[src/rtl/if_fetch_unit_pkg.sv]
// Shared fetch-stage definitions: FSM encodings, bubble encoding, PC step.
package if_fetch_unit_pkg;

  typedef enum logic [1:0] {
    FETCH   = 2'd0,
    HOLD    = 2'd1,
    DISCARD = 2'd2
  } fetch_state_e;

  localparam logic [31:0] NOP    = 32'h0000_0000;
  localparam logic [31:0] PC_INC = 32'd4;

  function automatic logic [31:0] pc_plus4(input logic [31:0] pc);
    return pc + PC_INC;
  endfunction

endpackage

[src/rtl/if_fetch_unit_if.sv]
// Fetch-stage bundle: hazard controls, IMEM REQ/ACK handshake and IF/ID outputs.
interface if_fetch_unit_if;

  logic        PC_Write;
  logic        Redirect;
  logic [31:0] Redirect_PC;
  logic        IMEM_REQ;
  logic [31:0] IMEM_ADDR;
  logic        IMEM_ACK;
  logic [31:0] IMEM_RDATA;
  logic [31:0] IF_INSTR;
  logic [31:0] IF_PC;
  logic [31:0] IF_PCP4;
  logic        IF_Valid;
  logic        IF_Fault;

  modport master (
    input  PC_Write, Redirect, Redirect_PC, IMEM_ACK, IMEM_RDATA,
    output IMEM_REQ, IMEM_ADDR, IF_INSTR, IF_PC, IF_PCP4, IF_Valid, IF_Fault
  );

  modport slave (
    output PC_Write, Redirect, Redirect_PC, IMEM_ACK, IMEM_RDATA,
    input  IMEM_REQ, IMEM_ADDR, IF_INSTR, IF_PC, IF_PCP4, IF_Valid, IF_Fault
  );

endinterface

[src/rtl/if_fetch_unit_wait_timer.sv]
// Counts consecutive unacknowledged request cycles; raises a sticky fault at the limit.
module fetch_wait_timer #(
  parameter logic [7:0] TIMEOUT_CYCLES = 8'd255
) (
  input  logic clock,
  input  logic reset,
  input  logic req_i,
  input  logic ack_i,
  output logic fault_o
);

  logic [7:0] count_q, count_d;
  logic       fault_q, fault_d;

  always_comb begin
    count_d = count_q;
    fault_d = fault_q;
    if (!req_i || ack_i) begin
      count_d = 8'd0;
    end else begin
      // Saturate so a very long wait cannot wrap back below the limit.
      if (count_q != 8'hFF) count_d = count_q + 8'd1;
      if (count_d >= TIMEOUT_CYCLES) fault_d = 1'b1;
    end
  end

  always_ff @(posedge clock) begin
    if (reset) begin
      count_q <= 8'd0;
      fault_q <= 1'b0;
    end else begin
      count_q <= count_d;
      fault_q <= fault_d;
    end
  end

  assign fault_o = fault_q;

endmodule

[src/rtl/if_fetch_unit.sv]
// Instruction fetch stage: owns the PC, runs the IMEM REQ/ACK handshake, feeds IF/ID.
// Optional fetch-timeout fault enabled by defining IF_FETCH_TIMEOUT_EN.
module if_fetch_unit
  import if_fetch_unit_pkg::*;
#(
  parameter logic [31:0] RESET_PC       = 32'h0000_0000,
  parameter logic [31:0] NOP_INSTR      = NOP,
  parameter logic [7:0]  TIMEOUT_CYCLES = 8'd255
) (
  input  logic              clock,
  input  logic              reset,
  if_fetch_unit_if.master   fetch_io
);

  fetch_state_e state_q, state_d;
  logic [31:0]  pc_q, pc_d;
  logic [31:0]  buf_q, buf_d;
  logic [31:0]  stale_q, stale_d;
  logic         ack_fetch;
  logic         valid;
  logic         req;

  assign ack_fetch = (state_q == FETCH) && fetch_io.IMEM_ACK;
  assign valid     = !reset && !fetch_io.Redirect && (ack_fetch || (state_q == HOLD));
  assign req       = !reset && (state_q != HOLD);

  assign fetch_io.IMEM_REQ  = req;
  assign fetch_io.IMEM_ADDR = (state_q == DISCARD) ? stale_q : pc_q;
  assign fetch_io.IF_Valid  = valid;
  assign fetch_io.IF_INSTR  = !valid ? NOP_INSTR :
                              (state_q == HOLD) ? buf_q : fetch_io.IMEM_RDATA;
  assign fetch_io.IF_PC     = reset ? RESET_PC : pc_q;
  assign fetch_io.IF_PCP4   = reset ? pc_plus4(RESET_PC) : pc_plus4(pc_q);

  always_comb begin
    state_d = state_q;
    pc_d    = pc_q;
    buf_d   = buf_q;
    stale_d = stale_q;
    if (fetch_io.Redirect) begin
      pc_d = {fetch_io.Redirect_PC[31:2], 2'b00};
      unique case (state_q)
        FETCH: begin
          // The un-acked request is still in flight; remember its address so
          // IMEM_ADDR stays stable until it completes.
          if (!fetch_io.IMEM_ACK) begin
            stale_d = pc_q;
            state_d = DISCARD;
          end
        end
        HOLD:    state_d = FETCH;
        DISCARD: state_d = DISCARD;
        default: state_d = FETCH;
      endcase
    end else begin
      unique case (state_q)
        FETCH: begin
          if (fetch_io.IMEM_ACK) begin
            if (fetch_io.PC_Write) begin
              pc_d = pc_plus4(pc_q);
            end else begin
              buf_d   = fetch_io.IMEM_RDATA;
              state_d = HOLD;
            end
          end
        end
        HOLD: begin
          if (fetch_io.PC_Write) begin
            pc_d    = pc_plus4(pc_q);
            state_d = FETCH;
          end
        end
        DISCARD: begin
          if (fetch_io.IMEM_ACK) state_d = FETCH;
        end
        default: state_d = FETCH;
      endcase
    end
  end

  always_ff @(posedge clock) begin
    if (reset) begin
      state_q <= FETCH;
      pc_q    <= RESET_PC;
      buf_q   <= NOP_INSTR;
      stale_q <= 32'd0;
    end else begin
      state_q <= state_d;
      pc_q    <= pc_d;
      buf_q   <= buf_d;
      stale_q <= stale_d;
    end
  end

`ifdef IF_FETCH_TIMEOUT_EN
  logic fault;

  fetch_wait_timer #(
    .TIMEOUT_CYCLES (TIMEOUT_CYCLES)
  ) u_wait_timer (
    .clock   (clock),
    .reset   (reset),
    .req_i   (req),
    .ack_i   (fetch_io.IMEM_ACK),
    .fault_o (fault)
  );

  assign fetch_io.IF_Fault = fault;
`else
  assign fetch_io.IF_Fault = 1'b0;
`endif

endmodule

[src/flat_wrapper.sv]
// flat-port wrapper written by rule: the top's interface ports become plain ports
module if_fetch_unit_flat import if_fetch_unit_pkg::*;
#(
  parameter logic [31:0] RESET_PC       = 32'h0000_0000,
  parameter logic [31:0] NOP_INSTR      = NOP,
  parameter logic [7:0]  TIMEOUT_CYCLES = 8'd255
)
  (clock, reset, fetch_io_PC_Write, fetch_io_Redirect, fetch_io_Redirect_PC, fetch_io_IMEM_ACK, fetch_io_IMEM_RDATA, fetch_io_IMEM_REQ, fetch_io_IMEM_ADDR, fetch_io_IF_INSTR, fetch_io_IF_PC, fetch_io_IF_PCP4, fetch_io_IF_Valid, fetch_io_IF_Fault);
  if_fetch_unit_if fetch_io_i ();
  input  logic clock;
  input  logic reset;
  input wire logic [$bits(fetch_io_i.PC_Write)-1:0] fetch_io_PC_Write;
  input wire logic [$bits(fetch_io_i.Redirect)-1:0] fetch_io_Redirect;
  input wire logic [$bits(fetch_io_i.Redirect_PC)-1:0] fetch_io_Redirect_PC;
  input wire logic [$bits(fetch_io_i.IMEM_ACK)-1:0] fetch_io_IMEM_ACK;
  input wire logic [$bits(fetch_io_i.IMEM_RDATA)-1:0] fetch_io_IMEM_RDATA;
  output wire logic [$bits(fetch_io_i.IMEM_REQ)-1:0] fetch_io_IMEM_REQ;
  output wire logic [$bits(fetch_io_i.IMEM_ADDR)-1:0] fetch_io_IMEM_ADDR;
  output wire logic [$bits(fetch_io_i.IF_INSTR)-1:0] fetch_io_IF_INSTR;
  output wire logic [$bits(fetch_io_i.IF_PC)-1:0] fetch_io_IF_PC;
  output wire logic [$bits(fetch_io_i.IF_PCP4)-1:0] fetch_io_IF_PCP4;
  output wire logic [$bits(fetch_io_i.IF_Valid)-1:0] fetch_io_IF_Valid;
  output wire logic [$bits(fetch_io_i.IF_Fault)-1:0] fetch_io_IF_Fault;
  assign fetch_io_i.PC_Write = fetch_io_PC_Write;
  assign fetch_io_i.Redirect = fetch_io_Redirect;
  assign fetch_io_i.Redirect_PC = fetch_io_Redirect_PC;
  assign fetch_io_i.IMEM_ACK = fetch_io_IMEM_ACK;
  assign fetch_io_i.IMEM_RDATA = fetch_io_IMEM_RDATA;
  assign fetch_io_IMEM_REQ = fetch_io_i.IMEM_REQ;
  assign fetch_io_IMEM_ADDR = fetch_io_i.IMEM_ADDR;
  assign fetch_io_IF_INSTR = fetch_io_i.IF_INSTR;
  assign fetch_io_IF_PC = fetch_io_i.IF_PC;
  assign fetch_io_IF_PCP4 = fetch_io_i.IF_PCP4;
  assign fetch_io_IF_Valid = fetch_io_i.IF_Valid;
  assign fetch_io_IF_Fault = fetch_io_i.IF_Fault;
  if_fetch_unit #(.RESET_PC(RESET_PC), .NOP_INSTR(NOP_INSTR), .TIMEOUT_CYCLES(TIMEOUT_CYCLES)) u_core (.clock(clock), .reset(reset), .fetch_io(fetch_io_i));
endmodule
[config.mk]
export PLATFORM = ihp-sg13g2
export DESIGN_NAME = if_fetch_unit_flat
export DESIGN_NICKNAME = d
export VERILOG_FILES = /design/src/rtl/if_fetch_unit_pkg.sv /design/src/rtl/if_fetch_unit_if.sv /design/src/rtl/if_fetch_unit_wait_timer.sv /design/src/rtl/if_fetch_unit.sv /design/src/flat_wrapper.sv
export SDC_FILE = /design/constraint.sdc
export NUM_CORES = 1
export LEC_CHECK = 0
export ABC_AREA = 1
export BUFFER_PORTS_ARGS = -buffer_cell sg13g2_buf_2
export CORE_UTILIZATION = 50
export CTS_CLUSTER_SIZE = 8
export DETAILED_ROUTE_END_ITERATION = 8
export GPL_TIMING_DRIVEN = 0
export PLACE_DENSITY = 0.83
export SYNTH_ARGS = -nofsm -noshare
export SYNTH_HDL_FRONTEND = slang
export SYNTH_SLANG_ARGS = --single-unit
[constraint.sdc]
create_clock -name clock -period 4.55 [get_ports clock]
set_input_delay 1.365 -clock clock [delete_from_list [all_inputs] [get_ports clock]]
set_output_delay 1.365 -clock clock [all_outputs]
set_load 0.02 [all_outputs]
# == Word-level counts from Yosys, hierarchy flattened ==
# Cells that the tools add are included.
# totals
reg_bits,98
output_inout_bits,131
wordCells,51
# classes
muxes,17
n_eq_ne,9
reduce_logical,16
n_bitwise,3
addsub,1
# ops
operator,n
$mux W32,8
$pmux W32 S2,1
$add A32 B3 Y32 const B,1
$ne A3 B3 Y1 const B,5
$mux W2,6
$pmux W2 S3,1
$reduce_and A5 Y1,1
$logic_and A1 B1 Y1,4
$pmux W2 S2,1
$reduce_and A2 Y1,2
$reduce_and A4 Y1,1
$not A1 Y1,3
$reduce_and A3 Y1,1
$reduce_bool A3 Y1,1
$eq A2 B1 Y1 const B,1
$eq A2 B2 Y1 const B,1
$logic_not A1 Y1,2
$logic_not A2 Y1,1
$ne A2 B1 Y1 const B,1
$ne A2 B2 Y1 const B,1
$reduce_bool A2 Y1,1
$reduce_or A2 Y1,1
$logic_or A1 B1 Y1,1

# == Logic depth before layout (Yosys ltp) ==
# Gate-level depths: netlist (run 1).
# logic_depth
word_depth,5
ltp_mapped,16
ltp_nobuf,15

# == Least setup slack after synthesis (run 1) ==
# OpenSTA, ideal clock, no wires.
# synth_timing
path_type,reg-to-output
start,register u_core.pc_q[3]
end,output fetch_io_IF_PCP4[31]
stages_incl_launch_ff,14
t_arrival_ns,2.269
slack_ns,0.916
path_cell_list,dfrbpq_1 > buf_16 > nand3_1 > nor3_2 > nand4_1 > nor3_2 > nand4_1 > nor3_2 > nand4_1 > nor3_2 > nand4_1 > nor3_2 > nand4_1 > a21oi_1
# synth_via
elab_chain_len,2
# synth_lines
item,line_no,text
from (decl),if_fetch_unit.sv:16,"logic [31:0] pc_q, pc_d;"
from (signal assigned),if_fetch_unit.sv:89,pc_q <= pc_d;
$add A32 B3 Y32,if_fetch_unit_pkg.sv:14,return pc + PC_INC;
$mux W32,if_fetch_unit.sv:33,assign fetch_io.IF_PCP4 = reset ? pc_plus4(RESET_PC) : pc_plus4(pc_q);
to (decl),flat_wrapper.sv:21,output wire logic [$bits(fetch_io_i.IF_PCP4)-1:0] fetch_io_IF_PCP4;
# No other way between the ends.

# == Worst setup path in the final report (run 1) ==
# layout_timing
start,register u_core.pc_q[3]
end,output fetch_io_IF_PCP4[30]
# Same word-level chain as after synthesis.

==> reports/results.ini, run 1 <==
[timing]
setup_tns_ns=0
finalSetupViolCount=0
drv_slew=0
slew_headroom_pct=90.2
final_hold_viol_count=0
finalWorstSetupSlack_ns=0.178
finClkSkew_ns=0.00505
fin_crit_sh_pct=96.1
drv_fanout=1
holdWs_ns=0.289
min_period_ns=4.37
worstMarginPinSlew_ns=0.246
fmax_mhz=229

[clocking]
htreeDepth=4
clkTransAtPathRegs_ns=0.03
ctsHoldBuffers=0
cts_max_path_buffers=2
clock-sinks=94
cts_resized=0
cts_tree=built
clockRootBuffer=buf_8
cts_buffers=17
clock_latency_ns=0.29

[route]
wl_metal3_um=12400
routed_wl_um=28200
drc=0
wl_metal4_um=1760
ant_nets=0
wl_per_cell_um=24.2
metal2Wirelength_um=13900
vias=6451
vias_per_cell=5.55
drtIter0Drc=418
dr.pass1.iters=5

[pwr]
peakVddDrop_v=0.00525
powerDensity_nw_per_um2=161
leakage_nw=458

[grt]
grt_pass1_vias=6170
track_usage_pct=11.8
grt_overflow=0
grt_pass1_wl_um=42400
antenna_found_initial=0
grt_max_degree=17

[critical_path]
endpoint_kind=primary output
reg2reg_depth=19
critPathLaunchType=register
crit_arrival_ns=3.01
path_max_fanout=7
crit_type=register to primary output
cp.required_ns=3.18
r2r-start=u_core.pc_q[3]$_SDFFE_PP0P_
startpoint=u_core.pc_q[3]$_SDFFE_PP0P_

[finish]
antenna_cells=0
syn_to_final_growth_pct=36.1
nets=1231
fillers=999
multi_input_area_um2=4420
final-seq-area_um2=4600
drive_gt1_share_pct=18.9
final_cells=1162

[min_path]
min-delay-start=u_core.buf_q[8]$_SDFFE_PP0P_
hold_path_class=register to register
hold_depth=2

[place]
dp_cells=1127
place_hpwl_um=22800
io_buffers=188
gp_congestion=0.549
pre_cts_ws_ns=0.297

[logic_synthesis]
synth_sequential_area_ratio_pct=45.0
synth_area_leaders=dfrbpq_1 (45%), o21ai_1 (10%), a21oi_1 (9.4%), nor2_1 (9.1%), inv_1 (5.8%)
synth_most_common_cell=nor2_1
synth_area_per_cell_um2=13.0
synthCells=786
synthFlopType=dfrbpq_1
syn_area_um2=10200
synth_common_cells=nor2_1 (128), o21ai_1 (114), inv_1 (109)
ys_warn_count=1
synth_top_cell_area_share_pct=45.0
synthDistinctLibCells=26
yosysTopAreaCell=dfrbpq_1
ys_seq_elements=94

[floorplanning]
rows=37
die-height_um=178
start_util_pct=51.4
fp.dieArea_um2=31700
taps=0
die_width_um=178
core-area_um2=19900
ios=200

[status]
violations=fanout limit
status=finished with violations

[flow_run]
max-cap-violations=0

[metrics by stage]
| step | util (%) | area (um^2) | power (mW) |
|---|---|---|---|
| final | 69.9 | 13900 | 2.24 |
| after global placement | 63.5 | 12700 | 1.45 |
| after global routing | 69.9 | 13900 | 2.31 |
| after detailed placement | 65.5 | 13100 | 1.47 |
| after floorplan | - | 11000 | 1.36 |
| after CTS | 69.4 | 13800 | 2.25 |
[critical path, cell delays in order, from the launching register on]
cell      delay (ns)
dfrbpq_1        0.21
buf_16          0.09
nand3_1         0.15
nor3_2          0.19
nand4_1         0.15
buf_2           0.12
nor3_2          0.14
nand4_1         0.13
buf_2           0.12
nor3_2          0.13
nand4_1         0.14
buf_2           0.12
nor3_2          0.14
nand4_1         0.14
buf_2           0.12
nor3_2          0.18
nand2_1         0.12
xnor2_1         0.12
and2_1          0.11
buf_2           0.10
[path summary, 6_finish.rpt]
path / endpoint / slack, ns
max: fetch_io_IF_PCP4[30] / 0.18
max reg2reg: u_core.pc_q[30]$_SDFFE_PP0P_ / 1.77
min: u_core.buf_q[8]$_SDFFE_PP0P_ / 0.29
min reg2reg: u_core.buf_q[8]$_SDFFE_PP0P_ / 0.29
[cells in the final DEF, fill, tap and decap left out, types with 2 or more instances in the layout]
cell type,n
a21oi_1,106
a22oi_1,30
and2_1,10
and3_1,2
buf_1,131
buf_16,17
buf_2,193
buf_8,4
dfrbpq_1,94
inv_1,111
nand2_1,69
nand3_1,6
nand4_1,7
nor2_1,128
nor2b_1,6
nor3_1,19
nor3_2,5
o21ai_1,114
tiehi,94
tielo,7
xnor2_1,4
[what timing repair did]
action / 4_1_cts / 5_1_grt
cloned: 0 / 0
pin swaps: 1 / 7
setup endpoints to repair: 3 / 7
setup buffers: 2 / 14
[kinds of logic after synthesis]
group	after synthesis	synth area share, %
xor+xnor	5	0.709
buf+inv	180	11.8
other cells	2	0.142
simple gates	254	19.6
flops	94	45.0
compound gates	251	22.8
[cell type report]
type,instances,area share [%]
timing repair buffer,258,15.9
tie,101,5.26
sequential,94,33.0
multi-input combinational,510,31.7
buffer,71,4.39
clock inverter,2,0.0781
clock buffer,17,5.38
inverter,109,4.26
[sequential cells by signal, indices dropped and copies added (netlist names)]
| name | cells |
|---|---|
| u_core.buf_q | 32 |
| u_core.state_q | 2 |
| u_core.pc_q | 30 |
| u_core.stale_q | 30 |
[routing by layer]
metal	global-route usage [%]	share of wire [%]
Metal2	29.5	49
Metal3	18.6	44
Metal4	0.328	6.2
Metal5	0	0.099
[power breakdown]
part | switching, mW | internal [mW]
clock | 0.249 | 0.527
combinational | 0.173 | 0.0959
sequential | 0.0182 | 1.18
total | 0.440 | 1.80
Power figures use the tool's default switching activity.
==> run 2: changes to the inputs <==
- BUFFER_PORTS_ARGS: -buffer_cell sg13g2_buf_2 -> -buffer_cell sg13g2_buf_4
- CORE_ASPECT_RATIO: default -> 0.5
- SYNTH_HIERARCHICAL: default -> 1
==> run 2 against run 1 <==
Effect of this change: the flow still finishes with violations (fanout limit); sequential share of layout area fell by 2.1 points; die area rose by 2.0%; global-route usage rose by 0.47 points; count of clock-buffer cells in the layout did not move; cell area rose by 6.9%; clock skew rose by 0.0011 ns; critical endpoint is now fetch_io_IF_PCP4[29]; largest power group unchanged.
==> reports/results.ini, run 2 <==
[status]
status=finished with violations
violations=fanout limit

[floorplanning]
ios=200  ; unchanged
die-height_um=136  ; -24%
core-area_um2=19900  ; -0.39%
die_width_um=237  ; +33%
rows=26  ; -30%
taps=0  ; unchanged
start_util_pct=51.6  ; +0.25 points
fp.dieArea_um2=32400  ; +2.0%

[pwr]
peakVddDrop_v=0.00770  ; +47%
leakage_nw=426  ; -7.1%
power_mw=2.31  ; +3.1%
powerDensity_nw_per_um2=155  ; -3.6%

[grt]
grt_pass1_vias=6459  ; +4.7%
grt_max_degree=17  ; unchanged
use_metal2_pct=32.4  ; +3.0 points
grt_util_metal4_pct=0.517  ; +0.19 points
antenna_found_initial=0  ; unchanged
grt_overflow=0  ; unchanged
track_usage_pct=12.3  ; +0.47 points
metal3_usage_pct=18.0  ; -0.61 points
grt_pass1_wl_um=45300  ; +6.8%
grt_busiest_layer=Metal2

[route]
dr.pass1.iters=5  ; unchanged
drc=0  ; unchanged
drtIter0Drc=426  ; +1.9%
vias=6629  ; +2.8%
wl_per_cell_um=26.3  ; +8.6%
routed_wl_um=30300  ; +7.5%
ant_nets=0  ; unchanged
vias_per_cell=5.76  ; +3.8%

[logic_synthesis]
synth_xor_xnor_area_share_pct=0.567  ; -0.14 points
synth_area_per_cell_um2=13.1  ; +0.22%
synthFlopType=dfrbpq_1
synth-compound-area-share_pct=23.3  ; +0.48 points
synth_common_cells=nor2_1 (123), o21ai_1 (115), a21oi_1 (112)
ys_seq_elements=94  ; unchanged
syn_area_um2=10200  ; about the same
synthDistinctLibCells=27  ; +3.8%
muxShareOfSynthArea_pct=0  ; unchanged
synth_most_common_cell=nor2_1
synth_top_cell_area_share_pct=44.9  ; about the same
ys_warn_count=4  ; +3
synth_area_leaders=dfrbpq_1 (45%), o21ai_1 (10%), a21oi_1 (9.9%), nor2_1 (8.7%), inv_1 (5.5%)
synthCells=785  ; -0.13%
yosysTopAreaCell=dfrbpq_1
synth_simple_gate_area_share_pct=19.6  ; -0.035 points
synth_sequential_area_ratio_pct=44.9  ; about the same
synth_comb_area_leader=compound AO/OA/AOI/OAI gates

[clocking]
clock_latency_ns=0.30  ; about the same
cts_resized=0  ; unchanged
clkTransAtPathRegs_ns=0.03  ; about the same
clockRootBuffer=buf_8
cts_tree=built
cts_max_path_buffers=2  ; unchanged
htreeDepth=4  ; unchanged
cts_buffers=17  ; unchanged
clock-sinks=94  ; unchanged
postCtsSetupRepairBufs=0  ; -2
ctsHoldBuffers=0  ; unchanged

[critical_path]
reg2reg_depth=17  ; -2
crit_type=register to primary output
critPathLaunchType=register
crit_arrival_ns=2.94  ; -0.07 ns
cp.required_ns=3.18  ; about the same
endpoint_kind=primary output
path_max_fanout=8  ; +1

[finish]
largestRegisters=u_core/buf_q: 32 flops, u_core/pc_q: 30 flops, u_core/stale_q: 30 flops
antenna_cells=0  ; unchanged
final_common_cell=buf_4
largest-register=u_core/buf_q
syn_to_final_growth_pct=45.4
finish.instance_area_um2=14900  ; +6.9%
final_cell_mix=buf_4 (190), nor2_1 (123), buf_1 (118)
drive_gt1_share_pct=19.6  ; +0.63 points
largest_reg_flops=32  ; unchanged
nets=1219  ; -0.97%

[timing]
fin_crit_sh_pct=94.5  ; -1.6 points
rsz0062_at_grt=no
final_hold_viol_count=0  ; unchanged
drv_slew=0  ; unchanged
slew_headroom_pct=88.5  ; -1.7 points
finalWorstSetupSlack_ns=0.249  ; +0.0708 ns
min_period_ns=4.30  ; -0.0708 ns
drv_fanout=1  ; unchanged
fmax_mhz=233  ; +1.6%
worstMarginPinSlew_ns=0.288  ; +0.0421 ns
finalSetupViolCount=0  ; unchanged
finClkSkew_ns=0.00610  ; +0.00105 ns
setup_tns_ns=0  ; unchanged

[flow_run]
max-cap-violations=0  ; unchanged

[place]
place_area_um2=14100  ; +7.9%
io_buffers=188  ; unchanged
pre_cts_ws_ns=0.450  ; +0.153 ns
place_hpwl_um=24600  ; +7.8%
gp_congestion=0.561  ; +2.2%

[min_path]
hold_depth=2  ; unchanged
hold_path_class=register to register

run 2: changes by cell type after synthesis, sizes merged, moves of 2 or more:
cell and delta:
a21oi +6, and2 -3, inv -4, nand2 +4, nor2 -5, nor2b +2
run 2: layout make-up:
type | count | area (um^2)
plain buffers | 70 | 606
clock buffers | 17 | 749
clock inverters | 2 | 10.9
fillers | 905 | 4960
inverters | 105 | 573
multi-input cells | 514 | 4450
flip-flops and latches | 94 | 4600
tie cells | 101 | 733
repair buffers | 247 | 3180
run 2: routing by layer:
layer / part of all wire [%] / wire, um
Metal5: 0.046 / 14
Metal3: 40 / 12200
Metal2: 54 / 16200
Metal4: 5.9 / 1790
run 2: final timing paths:
path	slack, ns	startpoint	endpoint
worst min-delay path	0.29	u_core/buf_q[21]$_SDFFE_PP0P_	u_core/buf_q[21]$_SDFFE_PP0P_
worst max register to register	1.86	u_core/pc_q[4]$_SDFFE_PP0P_	u_core/pc_q[29]$_SDFFE_PP0P_
worst max-delay path	0.25	u_core/pc_q[4]$_SDFFE_PP0P_	fetch_io_IF_PCP4[29]
worst min register to register	0.29	u_core/buf_q[21]$_SDFFE_PP0P_	u_core/buf_q[21]$_SDFFE_PP0P_
run 2: power by group:
group / internal [mW] / total, mW / switching [mW]
Clock: 0.527 / 0.787 / 0.259
Sequential: 1.18 / 1.20 / 0.0194
Combinational: 0.133 / 0.325 / 0.191
run 2: critical path, stage by stage, from the launching register on:
cell and delay, ns:
dfrbpq_1 0.25, inv_1 0.11, nor3_2 0.14, nand4_1 0.23
nor3_2 0.19, nand4_1 0.26, nor3_2 0.22, nand4_1 0.15
buf_2 0.12, nor3_2 0.10, nand4_1 0.12, buf_2 0.12
nor3_2 0.11, buf_8 0.11, nand4_1 0.14, a21oi_1 0.13
buf_4 0.13
run 2: cells by family after synthesis:
group | after synthesis
flip-flops | 94
AO/OA/AOI/OAI | 257
AND/OR/NAND/NOR | 253
buffers and inverters | 175
other | 2
XOR/XNOR | 4
run 2: per-stage QoR:
step | std cells | util, % | hold WS [ns]
CTS | 1145 | 74.8 | 0.292
global route | 1150 | 75.1 | 0.307
floorplan | 884 | - | 0.269
global placement | 1072 | 69.0 | 0.278
detailed placement | 1126 | 70.9 | 0.283
finish | 1150 | 75.1 | 0.290
==> run 3: changes to the inputs <==
- CTS_BUF_LIST: default -> sg13g2_buf_2
==> run 3 against run 2 <==
Effect of this change: the flow still finishes with violations (fanout limit); register-to-register slack improved by 0.04 ns; hold slack improved by 0.012 ns; flip-flop and latch count stayed put; global-route usage is 0.28 points lower; setup slack got worse by 0.020 ns; via count shrank 1.7%; combinational power about the same; utilization decreased by 3.0 points; largest cell class unchanged.
==> reports/results.ini, run 3 (synthesis gave the netlist of run 2 again) <==
[clocking]
clockRootBuffer=buf_2
clock-sinks=94  ; unchanged
cts_resized=0  ; unchanged
cts_buffers=17  ; unchanged
postCtsSetupRepairBufs=0  ; unchanged
cts_max_path_buffers=2  ; unchanged
clock_latency_ns=0.35  ; +0.05 ns
ctsHoldBuffers=0  ; unchanged
cts_tree=built
htreeDepth=4  ; unchanged
clkTransAtPathRegs_ns=0.08  ; +0.05 ns

[place]
place_area_um2=14100  ; unchanged
pre_cts_ws_ns=0.450  ; unchanged
gp_congestion=0.561  ; unchanged
io_buffers=188  ; unchanged
place_hpwl_um=24600  ; unchanged

[grt]
grt_max_degree=17  ; unchanged
grt_overflow=0  ; unchanged
track_usage_pct=12.0  ; -0.28 points
grt_pass1_wl_um=44500  ; -1.6%
antenna_found_initial=0  ; unchanged
grt_pass1_vias=6429  ; -0.46%

[finish]
syn_to_final_growth_pct=39.6
antenna_cells=0  ; unchanged
largestRegisters=u_core/buf_q: 32 flops, u_core/pc_q: 30 flops, u_core/stale_q: 30 flops
largest_reg_flops=32  ; unchanged
multi_input_area_um2=4450  ; unchanged
nets=1219  ; unchanged
final_common_cell=buf_4
fillers=976  ; +7.8%
largest-register=u_core/buf_q
drive_gt1_share_pct=19.6  ; unchanged
final_cell_mix=buf_4 (190), nor2_1 (123), buf_1 (118)
final-seq-area_um2=4600  ; unchanged
finish.instance_area_um2=14300  ; -4.0%

[pwr]
power_mw=1.77  ; -24%
switching_share_pct=22.2  ; +1.9 points
clockPowerShare_pct=14.6  ; -19 points
peakVddDrop_v=0.00208  ; -73%
intPower_mw=1.37  ; -25%
power_frac_seq_pct=67.1  ; +15 points
combPwrFrac_pct=18.3  ; +4.3 points
powerDensity_nw_per_um2=123  ; -20%
p_sw_mw=0.392  ; -17%
leakage_nw=438  ; +2.9%

[status]
violations=fanout limit
status=finished with violations

[min_path]
holdPathEnd=u_core/buf_q[27]$_SDFFE_PP0P_
hold_path_class=register to register
hold_depth=2  ; unchanged
min-delay-start=u_core/buf_q[27]$_SDFFE_PP0P_

[floorplanning]
fp.dieArea_um2=32400  ; unchanged
taps=0  ; unchanged
die_width_um=237  ; unchanged
core-area_um2=19900  ; unchanged
die-height_um=136  ; unchanged
ios=200  ; unchanged
start_util_pct=51.6  ; unchanged
rows=26  ; unchanged

[timing]
setup_tns_ns=0  ; unchanged
final_hold_viol_count=0  ; unchanged
drv_fanout=1  ; unchanged
holdWs_ns=0.302  ; +0.0125 ns
fin_crit_sh_pct=95.0  ; +0.45 points
drv_slew=0  ; unchanged
finalWorstSetupSlack_ns=0.229  ; -0.0205 ns
worstMarginPinSlew_ns=0.294  ; +0.00563 ns
finClkSkew_ns=0.0131  ; +0.00702 ns
min_period_ns=4.32  ; +0.0205 ns
slew_headroom_pct=88.3  ; -0.22 points
finalSetupViolCount=0  ; unchanged
fmax_mhz=231  ; -0.47%

[route]
routed_wl_um=29700  ; -2.0%
ant_nets=0  ; unchanged
drtIter0Drc=513  ; +20%
vias=6513  ; -1.7%
wl_per_cell_um=25.8  ; -2.0%
drc=0  ; unchanged
dr.pass1.iters=5  ; unchanged
vias_per_cell=5.66  ; -1.7%

[critical_path]
path_max_fanout=8  ; unchanged
reg2reg_to=u_core/pc_q[31]$_SDFFE_PP0P_
cp.required_ns=3.18  ; about the same
slowest_delay_ns=0.27  ; about the same
critPathSlowestCell=dfrbpq_1
reg2reg_depth=17  ; unchanged
path_cells=inv_1 > nor3_2 > nand4_1 > nor3_2 > nand4_1 > buf_2 > nor3_2 > nand4_1 > nor3_2 > nand4_1 > buf_2 > nor3_2 > buf_8 > nand4_1 > a21oi_1 > buf_4
crit_type=register to primary output
r2r-start=u_core/pc_q[4]$_SDFFE_PP0P_
r2r_slack_ns=1.90  ; +0.04 ns
endpoint_kind=primary output
crit_arrival_ns=2.96  ; +0.02 ns
critPathLaunchType=register

[flow_run]
max-cap-violations=0  ; unchanged

[run 3: final cells by class]
type                       instances  share of cell area, %
clock inverter                     2                 0.0761
inverter                         105                   4.01
multi-input combinational        514                   31.1
sequential                        94                   32.2
tie                              101                   5.12
clock buffer                      17                   1.08
timing repair buffer             247                   22.2
buffer                            70                   4.23
[run 3: layer usage]
metal / up-vias / wire length (um) / track usage, % / part of all wire, %
Metal5: - / 33 / 0 / 0.11
Metal4: 4 / 1580 / 0.321 / 5.3
Metal3: 265 / 12200 / 18.1 / 41
Metal2: 2979 / 15900 / 31.3 / 54
Metal1: 3265 / - / - / -
[run 3: power by group through the flow]
stage / clock network [mW] / registers, mW / logic, mW
finish: 0.258 / 1.19 / 0.322
global route: 0.296 / 1.18 / 0.351
CTS: 0.264 / 1.18 / 0.319
detailed placement: 0 / 1.21 / 0.318
global placement: 0 / 1.21 / 0.296
floorplan: 0 / 1.20 / 0.165
[run 3: worst max-delay path: cells and delay by family, from the launching register on]
kind | cells | cell delay (ns)
flops | 1 | 0.27
buf+inv | 5 | 0.60
simple gates | 10 | 1.60
compound gates | 1 | 0.13
[run 3: per-stage QoR]
| stage | cells | utilization (%) |
|---|---|---|
| finish | 1150 | 72.1 |
| global route | 1150 | 72.1 |
| CTS | 1145 | 71.8 |
| detailed placement | 1126 | 70.9 |
| global placement | 1072 | 69.0 |
| floorplan | 884 | - |
[run 3: how the worst max path moves through the flow]
stage	slack, ns	start	end
after global placement	0.57	u_core/pc_q[4]$_SDFFE_PP0P_	fetch_io_IF_PCP4[31]
after detailed placement	0.45	u_core/pc_q[4]$_SDFFE_PP0P_	fetch_io_IF_PCP4[29]
after floorplan	0.85	reset	fetch_io_IF_INSTR[10]
final	0.23	u_core/pc_q[4]$_SDFFE_PP0P_	fetch_io_IF_PCP4[29]
after global routing	-0.02	u_core/pc_q[4]$_SDFFE_PP0P_	fetch_io_IF_PCP4[31]
after CTS	0.05	u_core/pc_q[4]$_SDFFE_PP0P_	fetch_io_IF_PCP4[29]
